## src/rtl/mix_columns_seq.sv

```systemverilog
// rtl/mix_columns_seq.sv - sequential AES (Inv)MixColumns engine, COLS_PER_CYCLE columns per clock
// Optional macro MIX_COLUMNS_INV_EN: when defined, in_inv selects InvMixColumns per state.
module mix_columns_seq #(
    parameter int COLS_PER_CYCLE = 4,
    parameter int TAG_W          = 4
) (
    input  logic                   clk,
    input  logic                   rst_n,
    input  logic                   in_valid,
    output logic                   in_ready,
    input  logic [3:0][3:0][7:0]   in_data,
    input  logic [TAG_W-1:0]       in_tag,
    input  logic                   in_inv,
    output logic                   out_valid,
    input  logic                   out_ready,
    output logic [3:0][3:0][7:0]   out_data,
    output logic [TAG_W-1:0]       out_tag,
    output logic                   busy
);

    if (!((COLS_PER_CYCLE == 1) || (COLS_PER_CYCLE == 2) || (COLS_PER_CYCLE == 4)) || (TAG_W < 1)) begin : g_bad_param
        $error("mix_columns_seq: COLS_PER_CYCLE must be 1, 2 or 4 and TAG_W >= 1");
    end

    // Counter step and the col_cnt value seen in the final RUN cycle (both wrap in 2 bits)
    localparam logic [1:0] STEP = 2'(COLS_PER_CYCLE % 4);
    localparam logic [1:0] LAST = 2'((4 - COLS_PER_CYCLE) % 4);

    typedef enum logic [1:0] {
        S_IDLE = 2'd0,
        S_RUN  = 2'd1,
        S_DONE = 2'd2
    } state_e;

    state_e                state_q, state_d;
    logic [1:0]            col_cnt_q, col_cnt_d;
    logic [3:0][3:0][7:0]  src_q, src_d;
    logic [TAG_W-1:0]      src_tag_q, src_tag_d;
    logic [3:0][3:0][7:0]  res_q, res_d;
    logic [TAG_W-1:0]      out_tag_q, out_tag_d;
    logic                  accept;
    logic [COLS_PER_CYCLE-1:0][3:0][7:0] mix_out;
`ifdef MIX_COLUMNS_INV_EN
    logic                  inv_q, inv_d;
`else
    logic                  unused_inv;
    assign unused_inv = in_inv;
`endif

    function automatic logic [7:0] xtime(input logic [7:0] b);
        return {b[6:0], 1'b0} ^ (b[7] ? 8'h1B : 8'h00);
    endfunction

    // Forward circulant (02,03,01,01) on one column, bytes indexed by row
    function automatic logic [3:0][7:0] mix_fwd(input logic [3:0][7:0] a);
        logic [3:0][7:0] m2, m3, r;
        logic [1:0]      j;
        for (int i = 0; i < 4; i++) begin
            m2[i] = xtime(a[i]);
            m3[i] = m2[i] ^ a[i];
        end
        for (int i = 0; i < 4; i++) begin
            j    = 2'(i);
            r[j] = m2[j] ^ m3[j + 2'd1] ^ a[j + 2'd2] ^ a[j + 2'd3];
        end
        return r;
    endfunction

`ifdef MIX_COLUMNS_INV_EN
    // Inverse circulant (0E,0B,0D,09) built from repeated xtime
    function automatic logic [3:0][7:0] mix_inv(input logic [3:0][7:0] a);
        logic [3:0][7:0] x2, x4, x8, m9, mb, md, me, r;
        logic [1:0]      j;
        for (int i = 0; i < 4; i++) begin
            x2[i] = xtime(a[i]);
            x4[i] = xtime(x2[i]);
            x8[i] = xtime(x4[i]);
            m9[i] = x8[i] ^ a[i];
            mb[i] = x8[i] ^ x2[i] ^ a[i];
            md[i] = x8[i] ^ x4[i] ^ a[i];
            me[i] = x8[i] ^ x4[i] ^ x2[i];
        end
        for (int i = 0; i < 4; i++) begin
            j    = 2'(i);
            r[j] = me[j] ^ mb[j + 2'd1] ^ md[j + 2'd2] ^ m9[j + 2'd3];
        end
        return r;
    endfunction
`endif

    assign in_ready  = rst_n & ((state_q == S_IDLE) | ((state_q == S_DONE) & out_ready));
    assign accept    = in_valid & in_ready;
    assign out_valid = (state_q == S_DONE);
    assign busy      = (state_q == S_RUN) | (state_q == S_DONE);
    assign out_data  = res_q;
    assign out_tag   = out_tag_q;

    // Mix the COLS_PER_CYCLE source columns starting at col_cnt_q
    always_comb begin
        mix_out = '0;
        for (int k = 0; k < COLS_PER_CYCLE; k++) begin
`ifdef MIX_COLUMNS_INV_EN
            mix_out[k] = inv_q ? mix_inv(src_q[col_cnt_q + 2'(k)]) : mix_fwd(src_q[col_cnt_q + 2'(k)]);
`else
            mix_out[k] = mix_fwd(src_q[col_cnt_q + 2'(k)]);
`endif
        end
    end

    // Next-state logic: capture on accept, fill result columns during RUN
    always_comb begin
        state_d   = state_q;
        col_cnt_d = col_cnt_q;
        src_d     = src_q;
        src_tag_d = src_tag_q;
        res_d     = res_q;
        out_tag_d = out_tag_q;
`ifdef MIX_COLUMNS_INV_EN
        inv_d     = inv_q;
`endif
        case (state_q)
            S_IDLE: begin
                if (accept) begin
                    state_d = S_RUN;
                end
            end
            S_RUN: begin
                for (int k = 0; k < COLS_PER_CYCLE; k++) begin
                    res_d[col_cnt_q + 2'(k)] = mix_out[k];
                end
                out_tag_d = src_tag_q;
                col_cnt_d = col_cnt_q + STEP;
                if (col_cnt_q == LAST) begin
                    state_d = S_DONE;
                end
            end
            S_DONE: begin
                if (out_ready) begin
                    state_d = in_valid ? S_RUN : S_IDLE;
                end
            end
            default: begin
                state_d = S_IDLE;
            end
        endcase
        // Back-to-back capture in DONE shares this path with IDLE
        if (accept) begin
            src_d     = in_data;
            src_tag_d = in_tag;
            col_cnt_d = 2'd0;
`ifdef MIX_COLUMNS_INV_EN
            inv_d     = in_inv;
`endif
        end
    end

    // State and datapath registers, cleared asynchronously
    always_ff @(posedge clk or negedge rst_n) begin
        if (!rst_n) begin
            state_q   <= S_IDLE;
            col_cnt_q <= 2'd0;
            src_q     <= '0;
            src_tag_q <= '0;
            res_q     <= '0;
            out_tag_q <= '0;
`ifdef MIX_COLUMNS_INV_EN
            inv_q     <= 1'b0;
`endif
        end else begin
            state_q   <= state_d;
            col_cnt_q <= col_cnt_d;
            src_q     <= src_d;
            src_tag_q <= src_tag_d;
            res_q     <= res_d;
            out_tag_q <= out_tag_d;
`ifdef MIX_COLUMNS_INV_EN
            inv_q     <= inv_d;
`endif
        end
    end

endmodule

```

## config.mk

```make
export PLATFORM = asap7
export DESIGN_NAME = mix_columns_seq
export DESIGN_NICKNAME = d
export VERILOG_FILES = /design/src/rtl/mix_columns_seq.sv
export SDC_FILE = /design/constraint.sdc
export NUM_CORES = 1
export LEC_CHECK = 0
export BUFFER_PORTS_ARGS = -buffer_cell BUFx2_ASAP7_75t_R
export CAP_MARGIN = 30
export CORE_ASPECT_RATIO = 1.5
export CORE_UTILIZATION = 43
export CORNER = TC
export DETAILED_ROUTE_END_ITERATION = 8
export PLACE_DENSITY = 0.68
export SLEW_MARGIN = 20
export SYNTH_ARGS = -nofsm -noshare
export SYNTH_HDL_FRONTEND = slang
export SYNTH_SLANG_ARGS = --single-unit
export TNS_END_PERCENT = 100
```

## constraint.sdc

```tcl
# times in ps, capacitances in fF
create_clock -name clk -period 650 [get_ports clk]
set_input_delay 32.5 -clock clk [delete_from_list [all_inputs] [get_ports clk]]
set_output_delay 32.5 -clock clk [all_outputs]
set_load 1 [all_outputs]
```

; ---- Yosys cells after proc, flatten, opt, wreduce, memory -nomap -nowiden
; Cells that the tools add are included.
[classes]
order_cmp = 8
reduce_logical = 7
mux = 42
n_eq_ne = 5
addsub = 3
n_bitwise = 85
[ops]
columns = operator, n
row1 = 128-bit bitwise mux, 4
row2 = 8-bit XOR, 64
row3 = 32-bit binary-select mux with 2-bit select, 4
row4 = 32-bit demux with 2-bit select, 4
row5 = 32-bit 2-to-1 mux, 8
row6 = 8-bit by 5-bit XOR with 8-bit output, 16
row7 = 5-bit 2-to-1 mux, 16
row8 = 2-bit by 3-bit less-than comparator with 1-bit output (second input constant), 4
row9 = 2-bit by 1-bit >= comparator with 1-bit output (second input constant), 4
row10 = 2-bit 2-to-1 mux, 4
row11 = 2-bit one-hot mux with 3 select lines, 1
row12 = 2-bit adder (second input constant), 2
row13 = 1-bit logical AND, 4
row14 = 2-bit zero test, 2
row15 = 2-bit by 1-bit inequality test with 1-bit output (second input constant), 2
row16 = 1-bit AND, 3
row17 = 3-bit AND reduction, 1
row18 = 2-bit by 1-bit adder with 2-bit output (second input constant), 1
row19 = 2-bit by 1-bit equality test with 1-bit output (second input constant), 1
row20 = 2-bit equality test (second input constant), 1
row21 = 2-bit inequality test (second input constant), 1
row22 = 1-bit OR, 2
row23 = 1-bit 2-to-1 mux, 1
[word_totals]
out_inout_bits = 135
ff_bits = 268
input_bits = 137

; ---- Longest topological paths before layout
; Gate-level depths: netlist of the first run.
[logic_depth]
depth_word = 12
mapped_depth = 7
depth_no_buf = 4

; ---- Worst setup path before layout of the first run
; OpenSTA, ideal clock, no wires.
[synth_timing]
path_kind = register -> register
startpoint = reg state_q[0]
endpoint = reg res_q, in the netlist out_data[0]
arrival_time_ps = 214.6
slack_ps = 416.6
synth_period_minus_slack_ps = 233.4
path_stages_with_launch = 6
setup_time_ps = 18.9
cell_sequence = DFFASRHQNx1 INVx1 BUFx2 BUFx2 AO21x1 OA21x2
[synth_between]
elab_chain_cells = 1
[synth_rtl]
columns = element, line_no
row1 = "start, declared", 35  ; state_e state_q, state_d;
row2 = "start signal, assigned", 170  ; state_q <= state_d;
row3 = 2-bit by 1-bit equality test with 1-bit output, n/a
row4 = "end signal, assigned", 174  ; res_q <= res_d;
row5 = "end, declared", 39  ; logic [3:0][3:0][7:0] res_q, res_d;
; Every way passes these cells.
; A chain may end at the register's enable or synchronous reset.

; ---- Final worst setup path of the first run
[layout_timing]
startpoint = reg state_q[0]
endpoint = out busy
[layout_between]
elab_chain_cells = 2
[layout_rtl]
columns = element, line_no
row1 = 2-bit by 1-bit equality test with 1-bit output / 2-bit equality test (equally long branches), n/a
row2 = 1-bit OR *, 94  ; assign busy = (state_q == S_RUN) | (state_q == S_DONE);
row3 = "end, declared", 18  ; output logic busy
; Mark *: on every way between the ends. The rest lies on a longest branch, timed or not.

==> results of run 1 <==
-- critical path, cell delays in order (launching register included) --
cell	delay (ps)
DFFASRHQNx1	86
INVx3	80
NAND2x1	37
BUFx6f	39
NAND2x1	24
BUFx2	23
-- flip-flops by register name, summed over array words and instances, names as in the netlist --
signal / cells
out_data: 128
out_tag: 4
src_q: 128
src_tag_q: 4
state_q: 2
-- cells by family after synthesis --
group / after synthesis
XOR/XNOR: 428
AO/OA/AOI/OAI: 388
flip-flops: 266
buffers and inverters: 219
AND/OR/NAND/NOR: 151
other: 1
-- metal layers --
metal / GRT usage [%] / vias up / part of all wire [%]
M7: 0 / - / 0
M6: 0 / 0 / 0
M5: 1.895 / 0 / 3.2
M4: 2.658 / 160 / 9.6
M3: 21.49 / 778 / 54
M2: 19.05 / 8691 / 33
M1: - / 6055 / -
-- repair_timing --
| item | in CTS | in global routing |
|---|---|---|
| endpoints found under the hold margin | 167 | 8 |
| resized for setup | 0 | 0 |
| hold buffers | 403 | 3 |
-- power groups by stage --
stage	logic, mW	clock network (mW)	registers, mW
5_1_grt	2.23	0.397	0.909
2_1_floorplan	1.79	0	0.867
6_report	2.14	0.380	0.896
4_1_cts	2.15	0.383	0.899
3_3_place_gp	2.03	0	0.907
3_5_place_dp	2.05	0	0.910
-- cell usage after synthesis --
cell / instances
BUFx12f: 11
OAI21x1: 1
TIEHIx1: 1
OA21x2: 126
INVx1: 135
AND2x2: 10
AO21x1: 254
XNOR2x2: 332
BUFx3: 18
BUFx6f: 5
XOR2x2: 96
AOI21x1: 7
DFFASRHQNx1: 266
BUFx2: 50
AND3x1: 1
NAND2x1: 7
AND3x4: 1
NOR2x1: 132
-- layout make-up --
| class | count | area share (%) |
|---|---|---|
| multi-input combinational | 967 | 39.24 |
| sequential | 266 | 33.54 |
| timing repair buffer | 693 | 17.13 |
| tie | 266 | 3.870 |
| tap | 210 | 2.037 |
| clock buffer | 23 | 2.013 |
| inverter | 135 | 1.974 |
| clock inverter | 5 | 0.1940 |
-- final timing paths --
check / to / slack (ps) / cells past startpoint / from
min in group clk: state_q[0] / 11 / 5 / in_valid
hold / removal: out_data[71] / 8 / 4 / rst_n
setup / recovery: busy / 184 / 5 / state_q[0]
setup reg to reg: src_q[117] / 233 / 7 / state_q[1]
hold reg to reg: out_data[54] / 71 / 2 / out_data[54]
max in group asynchronous: out_data[94] / 452 / 5 / rst_n
==> impl_metrics.csv, run 1 <==
group,metric,value,unit
placement,dp_cells,2131,
route,via_per_inst,6.115,
floorplan,die_x,21.03,microns
cells_and_area,stdcell_count,2565,
placement,portBuffers,270,
cells_and_area,seq_area,100.8,sq um
cells_and_area,multi_input_area,118.0,sq um
sta,finalHoldViolCount,0,
worst_setup_path,crit_fanout,72,
floorplan,start_util,43.47,%
power_and_ir_drop,power,3.417,mW
sta,setup_viol_count_final,0,
power_and_ir_drop,clkPwrFrac,11.1,%
cells_and_area,post-route-util,55.95,%
logic_synthesis,synth_largest_area_cell,"DFFASRHQNx1",
route,drt-m2-wl,1.658,mm
sta,fin_skew,10.46,ps
power_and_ir_drop,peakVddDrop,0.003801,V
logic_synthesis,synthCells,1453,
global_route,grt_start_max_net_pins,94,
cells_and_area,final_cell_mix,"BUFx2, XNOR2x2, DFFASRHQNx1, TIEHIx1, AO21x1",
clocking,root_buffer,"BUFx8",
global_route,grtUsageTotal,9.346,%
logic_synthesis,synthSimpleGateAreaFrac,5.705,%
logic_synthesis,ys_seq_area_share,43.17,%
logic_synthesis,synth.top_cell.area_share,43.17,%
logic_synthesis,ys_ff_latch,266,
placement,dpl_cell_area,264.4,sq um
global_route,grt_pass1_wl,7.790,mm
clocking,clk_latency,89,ps
floorplan,rows,105,
power_and_ir_drop,p_comb_share,62.7,%
placement,gp_congestion,0.5512,
global_route,grt-ovfl-total,0,
clocking,clk_pin_slew,24,ps
floorplan,die_area,642.4,sq um
cells_and_area,n_antenna_cell,0,
route,drc,0,
clocking,htree_num_levels,1,
sta,worst_hold_slack,8.345,ps
worst_setup_path,criticalPathCategory,"reg2out",
sta,slew_violations,0,
logic_synthesis,synth_warnings,1,
cells_and_area,syn2layout_area_growth,28.70,%
route,routed_wl,4.980,mm
route,wl_m4,476,microns
worst_hold_path,worstHoldPathType,"in2async",
floorplan,ios,272,
placement,hpwl,3.503,mm
outcome,outcome,"finished clean",
cells_and_area,nets,2482,
sta,rsz0062_at_grt,"no",
floorplan,fp.dieH,30.55,microns
clocking,cts_num_sinks,266,
sta,period_share,71.63,%
route,dr_total_vias,15680,
power_and_ir_drop,intPower,2.331,mW
logic_synthesis,netlist_area,233.6,sq um
clocking,cts_tree,"done",
logic_synthesis,synth_compound_area_share,15.42,%
power_and_ir_drop,p_per_area,11370,mW/mm^2
cells_and_area,fill_cells,2466,
cells_and_area,final_common_cell,"BUFx2",
sta,period_needed,465.6,ps
worst_setup_path,end_kind,"primary output",
logic_synthesis,ys_top_cells_by_area,"DFFASRHQNx1, XNOR2x2, AO21x1",
sta,fin_setup_tns,0,ps
worst_setup_path,worstPathArrival,433,ps
power_and_ir_drop,p_leak,202.2,nW
route,drt_iter0_drc,361,
logic_synthesis,synth_cell_types,18,
power_and_ir_drop,seq_power_share,26.2,%
sta,tightest_slew,230.7,ps
worst_setup_path,startpoint_type,"register",
run,maxCapViolCount,0,
sta,worst_slack,184.4,ps
sta,max_clock_freq,2.148,GHz
worst_setup_path,crit_required,618,ps
cells_and_area,design_area,300.7,sq um
logic_synthesis,synth_xor_area_share,29.38,%
clocking,cts.path.max_buffers,3,
route,wl_per_cell,1.942,microns
logic_synthesis,synth_fa_ha_area_share,0,%
cells_and_area,layout-drive-gt1-share,54.65,%
logic_synthesis,avgSynthCellArea,0.1608,sq um
global_route,grt_pass1_vias,15200,
power_and_ir_drop,p_sw,1.086,mW
clocking,cts_made_buffers,16,
clocking,postCtsSetupRepairBufs,0,
power_and_ir_drop,sw_frac_of_total,31.78,%
logic_synthesis,synth_comb_area_leader,"XOR/XNOR gates",
route,ant_nets,0,
floorplan,core,537.3,sq um
placement,pre_cts_ws,258.6,ps
route,firstDrtPassIters,4,
route,wl_m3,2.687,mm
sta,relSlewSlack,27.92,%
(Power assumes the default switching activity.)
==> run 2, diff against run 1 <==
==> constraint.sdc (replaced) <==
# times in ps, capacitances in fF
create_clock -name clk -period 462 [get_ports clk]
set_input_delay 23.1 -clock clk [delete_from_list [all_inputs] [get_ports clk]]
set_output_delay 23.1 -clock clk [all_outputs]
set_load 1 [all_outputs]
==> impl_metrics.csv, run 2 (same netlist as run 1, synthesis figures left out) <==
group,metric,value,unit
global_route,grt_pass1_wl,7.843,mm
sta,fin_setup_tns,0,ps
sta,period_needed,386.1,ps
sta,setup_viol_count_final,0,
worst_setup_path,r2r_end,"out_data[100]",
global_route,grt_pass1_vias,15260,
cells_and_area,final_cell_mix,"BUFx2, XNOR2x2, DFFASRHQNx1, TIEHIx1, AO21x1",
sta,relSlewSlack,28.05,%
worst_setup_path,cp.depth,5,
sta,period_share,83.58,%
power_and_ir_drop,power,4.744,mW
clocking,clk_latency,85,ps
clocking,cts.path.max_buffers,3,
placement,portBuffers,270,
power_and_ir_drop,p_per_area,15830,mW/mm^2
route,wl_per_cell,1.936,microns
placement,hpwl,3.543,mm
worst_setup_path,timing.rr.start,"state_q[1]",
floorplan,start_util,43.47,%
sta,slew_violations,0,
cells_and_area,fill_cells,2606,
sta,fin_skew,8.177,ps
sta,finalHoldViolCount,0,
route,via_per_inst,6.099,
worst_setup_path,cp-startpoint,"state_q[1]",
worst_setup_path,worst_path_largest_cell_delay,66,ps
cells_and_area,final_common_cell,"BUFx2",
floorplan,core,537.3,sq um
run,maxCapViolCount,0,
worst_setup_path,crit_path_end,"busy",
placement,dp_cells,2132,
worst_setup_path,crit_chain,"BUFx6f > NAND2x1 > BUFx6f > NAND2x1 > BUFx2",
clocking,cts_tree,"done",
clocking,post_cts_resized,0,
power_and_ir_drop,peakVddDrop,0.004720,V
clocking,postCtsSetupRepairBufs,0,
floorplan,rows,105,
clocking,cts_num_sinks,266,
clocking,clk_pin_slew,18,ps
global_route,grt-ovfl-total,0,
cells_and_area,syn2layout_area_growth,28.32,%
clocking,cts_made_buffers,15,
global_route,grtUsageTotal,9.408,%
worst_setup_path,cp_slowest_cell,"DFFASRHQNx1",
cells_and_area,n_antenna_cell,0,
route,routed_wl,4.963,mm
route,ant_nets,0,
route,drc,0,
worst_setup_path,worstPathArrival,363,ps
sta,max_clock_freq,2.590,GHz
placement,dpl_cell_area,264.5,sq um
route,firstDrtPassIters,4,
cells_and_area,stdcell_count,2563,
clocking,hold_buffers,406,
cells_and_area,nets,2482,
placement,gp_congestion,0.5607,
clocking,root_buffer,"BUFx8",
worst_setup_path,startpoint_type,"register",
cells_and_area,design_area,299.8,sq um
sta,rsz0062_at_grt,"no",
sta,tightest_slew,230.2,ps
worst_setup_path,crit_required,439,ps
route,dr_total_vias,15630,
outcome,outcome,"finished clean",
floorplan,fp.dieH,30.55,microns
worst_setup_path,criticalPathCategory,"reg2out",
sta,worst_hold_slack,0.1424,ps
worst_setup_path,crit_fanout,125,
worst_setup_path,rr_worst_depth,4,
cells_and_area,layout-drive-gt1-share,54.61,%
global_route,grt_start_max_net_pins,126,
power_and_ir_drop,p_leak,200.3,nW
floorplan,ios,272,
route,drt_iter0_drc,479,
worst_setup_path,rrSetupSlack,129,ps
floorplan,die_x,21.03,microns
worst_hold_path,worstHoldPathType,"in2async",
worst_setup_path,end_kind,"primary output",
clocking,htree_num_levels,1,
floorplan,die_area,642.4,sq um
worst_setup_path,critical_path.top_delay_family,"buffers and inverters",
worst_setup_path,critPathBufInv,3,
[run 2: changes by cell type in the layout (fill, tap and decap cells not counted), sizes merged]
cell / previous run / this run
INV: 140 / 137
CKINVDC: 0 / 1
[run 2: metal layers]
layer / GRT usage, % / share of wire (%) / wire (microns)
M2: 19.56 / 34 / 1664
M3: 21.40 / 54 / 2697
M4: 2.590 / 9.0 / 449
M5: 1.888 / 3.1 / 153
M6: 0 / 0 / 0
M7: 0 / 0 / 0
[run 2: where the power goes]
part	internal, mW	switching, mW	leakage [nW]	total [mW]
Clock	0.237	0.233	8.24	0.470
Sequential	1.03	0.228	47.6	1.26
Combinational	1.97	1.05	144	3.01
Total	3.23	1.51	200	4.74
[run 2: final cells by class]
class / instances / area, sq um / share of cell area [%]
timing repair buffer: 694 / 51.54 / 17.19
tie: 266 / 11.63 / 3.881
clock buffer: 22 / 5.220 / 1.741
clock inverter: 3 / 0.4957 / 0.1654
tap: 210 / 6.124 / 2.043
sequential: 266 / 100.8 / 33.64
multi-input combinational: 967 / 118.0 / 39.36
inverter: 135 / 5.934 / 1.980
[run 2: how the worst min path moves through the flow]
stage,from,end,slack (ps),cells past startpoint
finish,rst_n,src_q[95],0.1,4
global route,in_valid,state_q[0],2,5
CTS,in_data[6],src_q[6],0.4,5
detailed placement,rst_n,src_q[37],35,1
global placement,rst_n,src_q[38],34,1
floorplan,rst_n,out_data[0],2,0
[run 2: through the flow]
stage               setup slack [ps]  util (%)
global placement               139.2     49.21
finish                         75.87     55.79
CTS                            53.52     55.79
floorplan                      228.6         -
global route                   52.45     55.79
detailed placement             131.9     49.21
[run 2: worst register-to-register path, stage by stage (launching register included)]
cell and delay [ps]:
DFFASRHQNx1 66, BUFx6f 53, NAND2x1 57, BUFx3 54, OA21x2 82
==> run 3, diff against run 2 <==
--- a/config.mk
+++ b/config.mk
@@ -5,13 +5,14 @@
 export SDC_FILE = /design/constraint.sdc
 export NUM_CORES = 1
 export LEC_CHECK = 0
+export ABC_AREA = 1
 export BUFFER_PORTS_ARGS = -buffer_cell BUFx2_ASAP7_75t_R
 export CAP_MARGIN = 30
 export CORE_ASPECT_RATIO = 1.5
 export CORE_UTILIZATION = 43
 export CORNER = TC
 export DETAILED_ROUTE_END_ITERATION = 8
-export PLACE_DENSITY = 0.68
+export PLACE_DENSITY = 0.7
 export SLEW_MARGIN = 20
 export SYNTH_ARGS = -nofsm -noshare
 export SYNTH_HDL_FRONTEND = slang
==> constraint.sdc (replaced) <==
# times in ps, capacitances in fF
create_clock -name clk -period 330 [get_ports clk]
set_input_delay 16.5 -clock clk [delete_from_list [all_inputs] [get_ports clk]]
set_output_delay 16.5 -clock clk [all_outputs]
set_load 1 [all_outputs]
==> impl_metrics.csv, run 3 <==
group,metric,value,unit
sta,tightest_slew,143.3,ps
power_and_ir_drop,intPower,4.610,mW
floorplan,start_util,43.40,%
logic_synthesis,synth.top_cell.area_share,41.60,%
worst_setup_path,end_kind,"primary output",
outcome,outcome,"finished clean",
global_route,grt_pass1_wl,8.522,mm
worst_setup_path,startpoint_type,"register",
placement,pre_cts_ws,35.15,ps
worst_hold_path,min_path_cells,5,
logic_synthesis,netlist_area,242.4,sq um
logic_synthesis,synthArstFlopShare,100.0,%
worst_setup_path,rrSetupSlack,9,ps
worst_setup_path,rr_worst_depth,8,
sta,fin_skew,8.173,ps
route,drc,0,
cells_and_area,post-route-util,56.83,%
logic_synthesis,ys_ff_latch,266,
sta,slew_violations,0,
worst_setup_path,crit_required,314,ps
placement,dp_cells,2193,
logic_synthesis,synth_cell_types,21,
power_and_ir_drop,sw_frac_of_total,35.04,%
logic_synthesis,synthCells,1517,
placement,hpwl,3.741,mm
sta,max_clock_freq,3.059,GHz
route,drt_iter0_drc,298,
logic_synthesis,yosysMostFrequentCell,"XOR2x2",
placement,portBuffers,270,
logic_synthesis,synth_flop_cell,"DFFASRHQNx1",
worst_setup_path,worstPathArrival,310,ps
clocking,cts.path.max_buffers,3,
clocking,cts_made_buffers,15,
clocking,clk_pin_slew,18,ps
cells_and_area,fill_cells,2500,
power_and_ir_drop,p_leak,216.1,nW
clocking,clk_latency,86,ps
floorplan,ios,272,
cells_and_area,n_antenna_cell,0,
power_and_ir_drop,p_sw,2.487,mW
sta,period_needed,326.9,ps
logic_synthesis,ys_seq_area_share,41.60,%
run,maxCapViolCount,0,
route,drt-m2-wl,1.845,mm
sta,worst_slack,3.127,ps
clocking,htree_num_levels,1,
cells_and_area,syn2layout_area_growth,30.93,%
global_route,grt_pass1_vias,16200,
route,via_per_inst,6.172,
clocking,cts_tree,"done",
global_route,grt-ovfl-total,0,
route,wl_per_cell,2.055,microns
global_route,grt_start_max_net_pins,129,
route,routed_wl,5.570,mm
cells_and_area,stdcell_count,2711,
power_and_ir_drop,seq_power_share,25.6,%
logic_synthesis,synthTopCellsByCount,"XOR2x2, DFFASRHQNx1, AO21x1",
route,firstDrtPassIters,4,
logic_synthesis,synth_largest_area_cell,"DFFASRHQNx1",
power_and_ir_drop,p_per_area,22360,mW/mm^2
worst_hold_path,worstHoldPathType,"in2reg",
global_route,grtUsageTotal,9.852,%
route,dr_total_vias,16730,
worst_setup_path,criticalPathCategory,"reg2out",
clocking,root_buffer,"BUFx8",
sta,setup_viol_count_final,0,
floorplan,fp.dieH,31.08,microns
route,ant_nets,0,
cells_and_area,final_cell_mix,"BUFx2, XOR2x2, DFFASRHQNx1, TIEHIx1, AO21x1",
floorplan,rows,107,
worst_setup_path,crit_fanout,54,
cells_and_area,nets,2627,
route,wl_m3,3.086,mm
logic_synthesis,avgSynthCellArea,0.1598,sq um
power_and_ir_drop,p_comb_share,65.0,%
placement,gp_congestion,0.5783,
floorplan,die_x,21.39,microns
clocking,cts_num_sinks,266,
floorplan,die_area,664.7,sq um
cells_and_area,layout-drive-gt1-share,51.34,%
sta,relSlewSlack,55.21,%
logic_synthesis,synth_warnings,1,
sta,finalHoldViolCount,0,
cells_and_area,final_common_cell,"BUFx2",
power_and_ir_drop,peakVddDrop,0.006765,V
route,wl_m4,471,microns
floorplan,core,558.5,sq um
sta,period_share,99.05,%
power_and_ir_drop,clkPwrFrac,9.4,%
logic_synthesis,ys_top_cells_by_area,"DFFASRHQNx1, XOR2x2, AO21x1",
==> run 3: changes by cell type in the layout (fill, tap and decap cells not counted), sizes merged, moves of 17 or more <==
cell,change
INV,+17
AOI21,+18
XNOR2,-317
OAI21,+106
XOR2,+346
NOR2,+29
BUF,+93
OA21,-126
==> run 3: worst max-delay path, stage by stage (launching register included) <==
cell,delay (ps)
DFFASRHQNx1,73
INVx3,20
BUFx24,29
NOR2x2,26
OR2x2,28
BUFx2,19
==> run 3: cells by family (layout without fill, tap and decap cells) <==
logic type             count (synthesis)  in the layout  share of synthesized area (%)
XOR/XNOR                             457            457                          30.24
AO/OA/AOI/OAI                        377            377                          15.21
flip-flops                           266            266                          41.60
buffers and inverters                248            963                          6.809
AND/OR/NAND/NOR                      168            168                          6.135
other                                  1            266                        0.01804
==> run 3: power groups by stage <==
stage / Combinational [mW] / Clock, mW / Sequential, mW
final: 4.61 / 0.666 / 1.82
after global routing: 4.79 / 0.702 / 1.85
after CTS: 4.57 / 0.675 / 1.82
after detailed placement: 4.34 / 0 / 1.84
after global placement: 4.30 / 0 / 1.83
after floorplan: 3.85 / 0 / 1.70
==> run 3: per-layer routing <==
layer / global-route usage (%) / part of all wire (%)
M2: 20.59 / 33
M3: 22.95 / 55
M4: 1.801 / 8.5
M5: 2.058 / 3.0
M6: 0 / 0
M7: 0 / 0
==> run 3: what timing repair did <==
item	in CTS	in global routing
endpoints found under the setup margin	2	89
cloned	2	2
setup buffers	1	17
gates resized for setup	12	7
hold buffers	445	25
pin swaps	0	4
hold endpoints to repair	218	25
==> run 3: final timing paths <==
kind,startpoint,end
min,in_data[89],src_q[89]
max,state_q[0],busy
min reg2reg,out_data[54],out_data[54]
max in group asynchronous,rst_n,out_data[73]
max reg2reg,state_q[1],src_q[113]
min in group asynchronous,rst_n,out_data[127]
==> run 3: area by class of cell <==
class	count	area, sq um	area share (%)
clock buffers	21	5.278	1.663
inverters	151	6.721	2.118
well taps	214	6.240	1.966
tie cells	266	11.63	3.666
repair buffers	788	61.27	19.30
clock inverters	3	0.2770	0.08728
multi-input cells	1002	125.1	39.43
flip-flops and latches	266	100.8	31.77
==> run 3: stage by stage <==
step	cell area (sq um)	TNS [ps]	power (mW)	hold WS (ps)
2_1_floorplan	254.0	0	5.547	-4.663
3_3_place_gp	273.3	0	6.134	21.93
3_5_place_dp	273.3	0	6.178	21.36
4_1_cts	312.4	0	7.065	-2.061
5_1_grt	317.4	-12.20	7.339	-0.8603
6_report	317.4	0	7.097	3.266
